==> src/rtl/riscv_pkg.sv <==
// Shared types for the single-cycle RISC-V core front end.
// Optional: INSTR_FETCH_MISALIGN_TRAP_EN adds the FAULT fetch state.
package riscv_pkg;

  localparam logic [31:0] NOP_INSTR = 32'h0000_0013;

  typedef enum logic [1:0] {
    PC_SEQ    = 2'b00,
    PC_TARGET = 2'b01,
    PC_JALR   = 2'b10
  } pc_sel_e;

  typedef enum logic [1:0] {
    FETCH = 2'b00,
    HOLD  = 2'b01
`ifdef INSTR_FETCH_MISALIGN_TRAP_EN
    ,
    FAULT = 2'b10
`endif
  } fetch_state_e;

endpackage

==> src/rtl/next_pc_calc.sv <==
// Next-PC adders, jalr mask, select mux and misalign detect.
// Select code 11 is reserved and falls back to sequential.
module next_pc_calc
  import riscv_pkg::*;
(
  input  logic [31:0] pc,
  input  logic [1:0]  pc_sel,
  input  logic [31:0] imm_ext,
  input  logic [31:0] alu_result,
  output logic [31:0] pc_plus4,
  output logic [31:0] next_pc,
  output logic        misaligned
);

  logic [31:0] pc_target;
  logic [31:0] jalr_target;

  assign pc_plus4    = pc + 32'd4;
  assign pc_target   = pc + imm_ext;
  assign jalr_target = alu_result & ~32'h1;

  // Pick the retire target; anything unrecognised is sequential.
  always_comb begin
    next_pc = pc_plus4;
    unique case (1'b1)
      (pc_sel == PC_TARGET): next_pc = pc_target;
      (pc_sel == PC_JALR):   next_pc = jalr_target;
      default:               next_pc = pc_plus4;
    endcase
  end

  assign misaligned = |next_pc[1:0];

endmodule

==> src/rtl/instr_fetch.sv <==
// Fetch stage: holds PC, fetches over a ready handshake, holds instr.
// Optional: INSTR_FETCH_MISALIGN_TRAP_EN traps misaligned targets.
module instr_fetch
  import riscv_pkg::*;
#(
  parameter logic [31:0] RESET_PC = 32'h0000_0000
) (
  input  logic        clk,
  input  logic        rst,
  input  logic        pc_src0,
  input  logic        pc_src1,
  input  logic [31:0] imm_ext,
  input  logic [31:0] alu_result,
  input  logic        instr_ack,
  output logic        imem_req,
  output logic [31:0] imem_addr,
  input  logic        imem_ready,
  input  logic [31:0] imem_rdata,
  output logic [31:0] instr,
  output logic        instr_valid,
  output logic [31:0] pc,
  output logic [31:0] pc_plus4,
  output logic        fetch_fault
);

  fetch_state_e state_q, state_d;

  logic [31:0] pc_q;
  logic [31:0] instr_q;
  logic        valid_q;
  logic [31:0] next_pc;
  logic [31:0] pc_retire;
  logic        misaligned;
  logic        retire;

  next_pc_calc u_next_pc (
    .pc         (pc_q),
    .pc_sel     ({pc_src1, pc_src0}),
    .imm_ext    (imm_ext),
    .alu_result (alu_result),
    .pc_plus4   (pc_plus4),
    .next_pc    (next_pc),
    .misaligned (misaligned)
  );

  assign retire = (state_q == HOLD) && instr_ack;

`ifdef INSTR_FETCH_MISALIGN_TRAP_EN
  logic fault_q;

  assign pc_retire   = next_pc;
  assign fetch_fault = fault_q;
`else
  assign pc_retire   = misaligned ? {next_pc[31:2], 2'b00} : next_pc;
  assign fetch_fault = 1'b0;
`endif

  // State register.
  always_ff @(posedge clk) begin
    if (rst) state_q <= FETCH;
    else     state_q <= state_d;
  end

  // Next state and memory request.
  always_comb begin
    state_d  = state_q;
    imem_req = 1'b0;
    case (state_q)
      FETCH: begin
        imem_req = 1'b1;
        if (imem_ready) state_d = HOLD;
      end
      HOLD: begin
        if (instr_ack) begin
          state_d = FETCH;
`ifdef INSTR_FETCH_MISALIGN_TRAP_EN
          if (misaligned) state_d = FAULT;
`endif
        end
      end
`ifdef INSTR_FETCH_MISALIGN_TRAP_EN
      FAULT: state_d = FAULT;
`endif
      default: state_d = FETCH;
    endcase
  end

  // Capture fetched word; advance PC on retire.
  always_ff @(posedge clk) begin
    if (rst) begin
      pc_q    <= RESET_PC;
      instr_q <= NOP_INSTR;
      valid_q <= 1'b0;
    end else begin
      if (state_q == FETCH && imem_ready) begin
        instr_q <= imem_rdata;
        valid_q <= 1'b1;
      end
      if (retire) begin
        pc_q    <= pc_retire;
        valid_q <= 1'b0;
      end
    end
  end

`ifdef INSTR_FETCH_MISALIGN_TRAP_EN
  // Sticky fault flag; only reset clears it.
  always_ff @(posedge clk) begin
    if (rst)                      fault_q <= 1'b0;
    else if (retire && misaligned) fault_q <= 1'b1;
  end
`endif

  assign imem_addr   = pc_q;
  assign pc          = pc_q;
  assign instr       = instr_q;
  assign instr_valid = valid_q;

endmodule

==> config.mk <==
export PLATFORM = ihp-sg13g2
export DESIGN_NAME = instr_fetch
export DESIGN_NICKNAME = d
export VERILOG_FILES = /design/src/rtl/riscv_pkg.sv /design/src/rtl/next_pc_calc.sv /design/src/rtl/instr_fetch.sv
export SDC_FILE = /design/constraint.sdc
export NUM_CORES = 1
export LEC_CHECK = 0
export BUFFER_PORTS_ARGS = -buffer_cell sg13g2_buf_4
export CAP_MARGIN = 5
export CORE_UTILIZATION = 40
export CTS_CLUSTER_SIZE = 5
export DETAILED_ROUTE_END_ITERATION = 10
export SKIP_CTS_REPAIR_TIMING = 1
export SKIP_LAST_GASP = 1
export SLEW_MARGIN = 30
export SYNTH_ARGS = -nofsm -noshare
export SYNTH_HDL_FRONTEND = slang
export SYNTH_SLANG_ARGS = --single-unit
export TNS_END_PERCENT = 1
==> constraint.sdc <==
create_clock -name clk -period 2.9 [get_ports clk]
set_input_delay 0.145 -clock clk [delete_from_list [all_inputs] [get_ports clk]]
set_output_delay 0.145 -clock clk [all_outputs]
set_load 0.05 [all_outputs]
==> results of run 1 <==
## report_power, final
part,switching (W),internal (W)
combinational,0.000406,0.000267
clock,0.000327,0.000824
sequential,0.0000252,0.00125
## flip-flops by register name, indices dropped and copies added (netlist names)
signal,flops
instr_valid,1
imem_addr,30
state_q,1
instr,32
## Yosys cell counts
library cell / n
nand2_2: 1
a21oi_2: 1
nand2_1: 123
buf_16: 1
tiehi: 1
a221oi_1: 26
a21oi_1: 81
xor2_1: 22
a21o_1: 12
mux2_1: 10
nand2b_1: 22
nor2b_1: 12
or2_1: 13
inv_1: 26
nor2_2: 2
buf_1: 94
nand4_1: 8
buf_4: 5
nor3_1: 29
and2_1: 19
nor4_2: 1
xnor2_1: 55
dfrbpq_1: 64
or3_1: 5
and4_1: 2
buf_8: 5
buf_2: 13
tielo: 1
nor4_1: 4
nand3_1: 25
nand3b_1: 4
and3_1: 2
o21ai_1: 80
nor3_2: 3
nor2_1: 89
or4_1: 3
a22oi_1: 16
and2_2: 2
## cell type report
class,instances,area share
Clock buffer,17,0.0499
Inverter,26,0.00943
Multi-Input combinational cell,672,0.438
Sequential cell,64,0.209
Tie cell,71,0.0343
Timing Repair Buffer,306,0.260
## worst max path at each step
stage / start / endpoint / slack [ns]
after global routing: imem_addr[2] / pc_plus4[26] / 0.29
final: imem_addr[2] / pc_plus4[26] / 0.52
after detailed placement: imem_addr[2] / imem_addr[31] / 0.60
after CTS: imem_addr[2] / pc_plus4[26] / 0.47
after global placement: imem_addr[2] / imem_addr[31] / 0.68
after floorplan: imem_addr[4] / imem_addr[31] / 0.55
## worst max-delay path, delay by kind of cell, from the launching register on
family                    cells  cell delay (ns)
DFF                           1             0.28
buffers and inverters         2             0.19
and+or+nand+nor               5             1.31
xor gates and xnor gates      1             0.15
## through the flow
stage	worst slack (ns)	instance area (um2)
floorplan	0.548	11400
global placement	0.685	14100
detailed placement	0.600	14100
CTS	0.472	14900
global route	0.292	15000
finish	0.525	15000
## cells by family after synthesis
logic type | count (synthesis) | share of synthesized area
muxes | 10 | 0.0166
xor gates and xnor gates | 77 | 0.103
AOI/OAI and AO/OA | 216 | 0.200
and+or+nand+nor | 369 | 0.284
other | 2 | 0.00133
buffers and inverters | 144 | 0.108
DFF | 64 | 0.288
## layer usage
layer   track usage  vias up  share of wire
Metal4      0.00177        0          0.018
Metal1            -     3468              -
Metal2        0.238     2944           0.52
Metal5            0        -              0
Metal3        0.168       95           0.46
==> metrics, run 1 <==
status complete, but fails checks; violated checks fanout limit; post-synthesis average cell area 12.4 um2; area share of the largest cell type after synthesis 0.288; most frequent cells in the layout 221 x buf_4, 123 x nand2_1, 89 x nor2_1, 81 x a21oi_1, 80 x o21ai_1; Vias/cell 5.63; YS warnings 1; nets@finish 1,260; # IOs 233; Initial DRC Count 317; class of the most critical setup path reg2out; clock root buffer buf_8; Final Slew Violations 0; Yosys cell types 38; Worst Path Arrival 2.23 ns; WL/cell 26.2 um; share of cells above drive strength 1 0.215; hold_ws 0.0198 ns; Worst Max-Slew Pin Slew 0.508 ns; sequential-to-total area share from yosys stat 0.288; leading post-synthesis cells by cell area dfrbpq_1 29%, nand2_1 8.2%, xnor2_1 7.3%; Clock Sinks 64; Hold Path End instr[19]; All-Layer GR Usage 0.100; max-fanout violation count 1; Critical Path Source Type register; Metal3 routed WL around 14 mm; Mapped Cells 882; Cells after DPL 1,131; GRT Residual Overflow 0; DR vias 6,507; worst IR drop on VDD 3890 uV; final setup fails 0; FF/Latch Area 3140 um2; CTS Buffer Depth 2; crit share post-route 0.819; vias in the first global route about 6,700; wl on Metal2 approximately 16 mm; area grow syn2layout 37.7%; die width approximately 200 um; gpl congestion 0.552; slowest stage delay, CP 0.33 ns; setup TNS 0 ns; Crit path top cell by count nand4_1; CP endpoint kind primary output; DRC 0; r2r setup slk 0.64 ns; largest net degree at the start of global routing 17; Util after Layout 0.561; Final ANT Viol Nets 0; Die Ht 200 um; initial antenna violation count 0; ant diodes 0; Rel. slew slack 0.797; clk slew on worst S/H paths 0.03 ns; later-pin clock latency in the skew report 0.29 ns; Hold Path Cell Cnt 3; CTS tree done; Tot Pwr between 0.003 and 0.004 W; FF-to-FF Start imem_addr[2]; CP required between 2 and 3 ns; mapped cell area 10,900 um2; multi-input combinational cell area ~6600 um2; initial core utilization 0.407; r2r endpoint imem_addr[17]; Static Leakage 840 nW; H-Tree Depth 4; DP HPWL 25.2 mm; final WL 30.3 mm; drt first pass iters 4; Yosys top cell by area dfrbpq_1; clock skew 0.00436 ns; first-pass GRT wire length 45.8 mm; R2R depth 11; #FFs+latches synth 64; DR WL Metal4 544 um; Pwr Density 206 nW/um2; Post-Layout Cell Count ~1,200; cell row count 43; Worst Path Max Fanout 8; Die Footprint 40,000 um2; core area 26,800 um2; critical-path cell list nand4_1 > nor3_2 > nand4_1 > nor2_2 > nand4_1 > xor2_1 > inv_1 > buf_4; MaxCap Viol Count 0; post-layout min period 2.38 ns; Taps Inserted 0; fill cell count 1,550; Fin. Hold Viols 0; source of the worst hold timing path imem_rdata[19]; commonest non-fill, non-tap cell in the layout buf_4; RSZ-0062 raised after global routing no; hold crit path type in2reg; port bufs 221; Crit-path slowest cell nand4_1; Max Clock Freq 421 MHz; number of CTS-inserted buffers 17
Note: power is estimated with default switching activity, not from simulation.
==> run 2, diff against run 1 <==
Clock period 2.9 ns to 2.5 ns, I/O delays scaled along.
==> metrics, run 2 (synthesis gave the netlist of run 1 again) <==
first-pass GRT wire length 46.1 mm; Fin. Hold Viols 0; vias in the first global route 6,633; Final ANT Viol Nets 0; Rel. slew slack 0.800; Worst Path Arrival 2.13 ns; GRT Residual Overflow 0; post-layout min period between 2 and 2.5 ns; Worst Path Max Fanout 8; WL/cell 26.3 um; worst IR drop on VDD 6540 uV; hold crit path type in2reg; Clock Sinks 64; clk slew on worst S/H paths roughly 0.03 ns; cell row count 43; initial core utilization 0.407; largest net degree at the start of global routing 17; DRC 0; final setup fails 0; area grow syn2layout 40.1%; most frequent cells in the layout 221 x buf_4, 123 x nand2_1, 89 x nor2_1, 81 x a21oi_1, 80 x o21ai_1; CTS tree done; die width 200 um; # IOs 233; later-pin clock latency in the skew report 0.30 ns; CP required 2.38 ns; max FFs per register 32; PnR worst setup slack 0.246 ns; gpl congestion 0.546; hold_ws 0.00836 ns; Static Leakage about 820 nW; drt first pass iters 4; CTS Buffer Depth 2; violated checks fanout limit; RSZ-0062 raised after global routing no; Die Ht 200 um; Pwr Density 237 nW/um2; final WL 30.8 mm; Worst Max-Slew Pin Slew 0.500 ns; share of cells above drive strength 1 0.212; Taps Inserted 0; commonest non-fill, non-tap cell in the layout buf_4; Max Clock Freq around 440 MHz; initial antenna violation count 0; Initial DRC Count 393; ant diodes 0; port bufs 221; clock skew 0.0105 ns; DR vias 6,628; Place WS 0.331 ns; H-Tree Depth 4; clock root buffer buf_8; DP HPWL 25.5 mm; max-fanout violation count 1; crit share post-route 0.902; class of the most critical setup path reg2out; number of CTS-inserted buffers 17; nets@finish 1,276; setup TNS 0 ns; MaxCap Viol Count 0; status complete, but fails checks; core area 26,800 um2; Vias/cell 5.66; All-Layer GR Usage 0.101; Die Footprint roughly 40,000 um2; Tot Pwr 0.00362 W; Final Slew Violations 0; CP endpoint kind primary output; Critical Path Source Type register; Util after Layout 0.571
==> run 2: cell count changes in the layout (fill, tap and decap cells not counted) <==
cell / delta
dlygate4sd3_1: +16
==> run 2: power breakdown <==
group	switching (W)	total, W	internal, W
Combinational	0.000470	0.000793	0.000323
Clock	0.000388	0.00134	0.000956
Sequential	0.0000308	0.00148	0.00145
==> run 2: final cells by class <==
cell class,instances,area [um2]
inverter,26,142
timing repair buffer,322,4160
multi-input combinational,672,6570
fill,1566,11500
clock buffer,17,749
tie,71,515
sequential,64,3140
==> run 2: through the flow <==
step / area (um2) / instances
2_1_floorplan: 11400 / 951
3_3_place_gp: 14100 / 1131
3_5_place_dp: 14100 / 1131
4_1_cts: 14900 / 1148
5_1_grt: 15300 / 1172
6_report: 15300 / 1172
==> run 2: per-layer routing <==
metal   global-route usage  up-vias  wire length, um
Metal5                   0        -               20
Metal3               0.162      133            13500
Metal4             0.00310        3              864
Metal1                   -     3502                -
Metal2               0.247     2990            16400
==> run 2: path summary, 6_finish.rpt <==
kind                                      end  slack (ns)  cells after the start            from
worst max-delay path             pc_plus4[26]        0.25                      8    imem_addr[2]
worst min-delay path                instr[29]       0.008                      3  imem_rdata[29]
worst max register to register  imem_addr[26]        0.37                     11    imem_addr[2]
worst min register to register      instr[21]        0.30                      2       instr[21]
==> run 2: worst max-delay path, cell delays in order, from the launching register on <==
cell and delay, ns:
dfrbpq_1 0.27, nand4_1 0.23, nor3_2 0.26, nand4_1 0.33, nor2_2 0.22, nand4_1 0.19, xor2_1 0.15, inv_1 0.06
buf_4 0.13
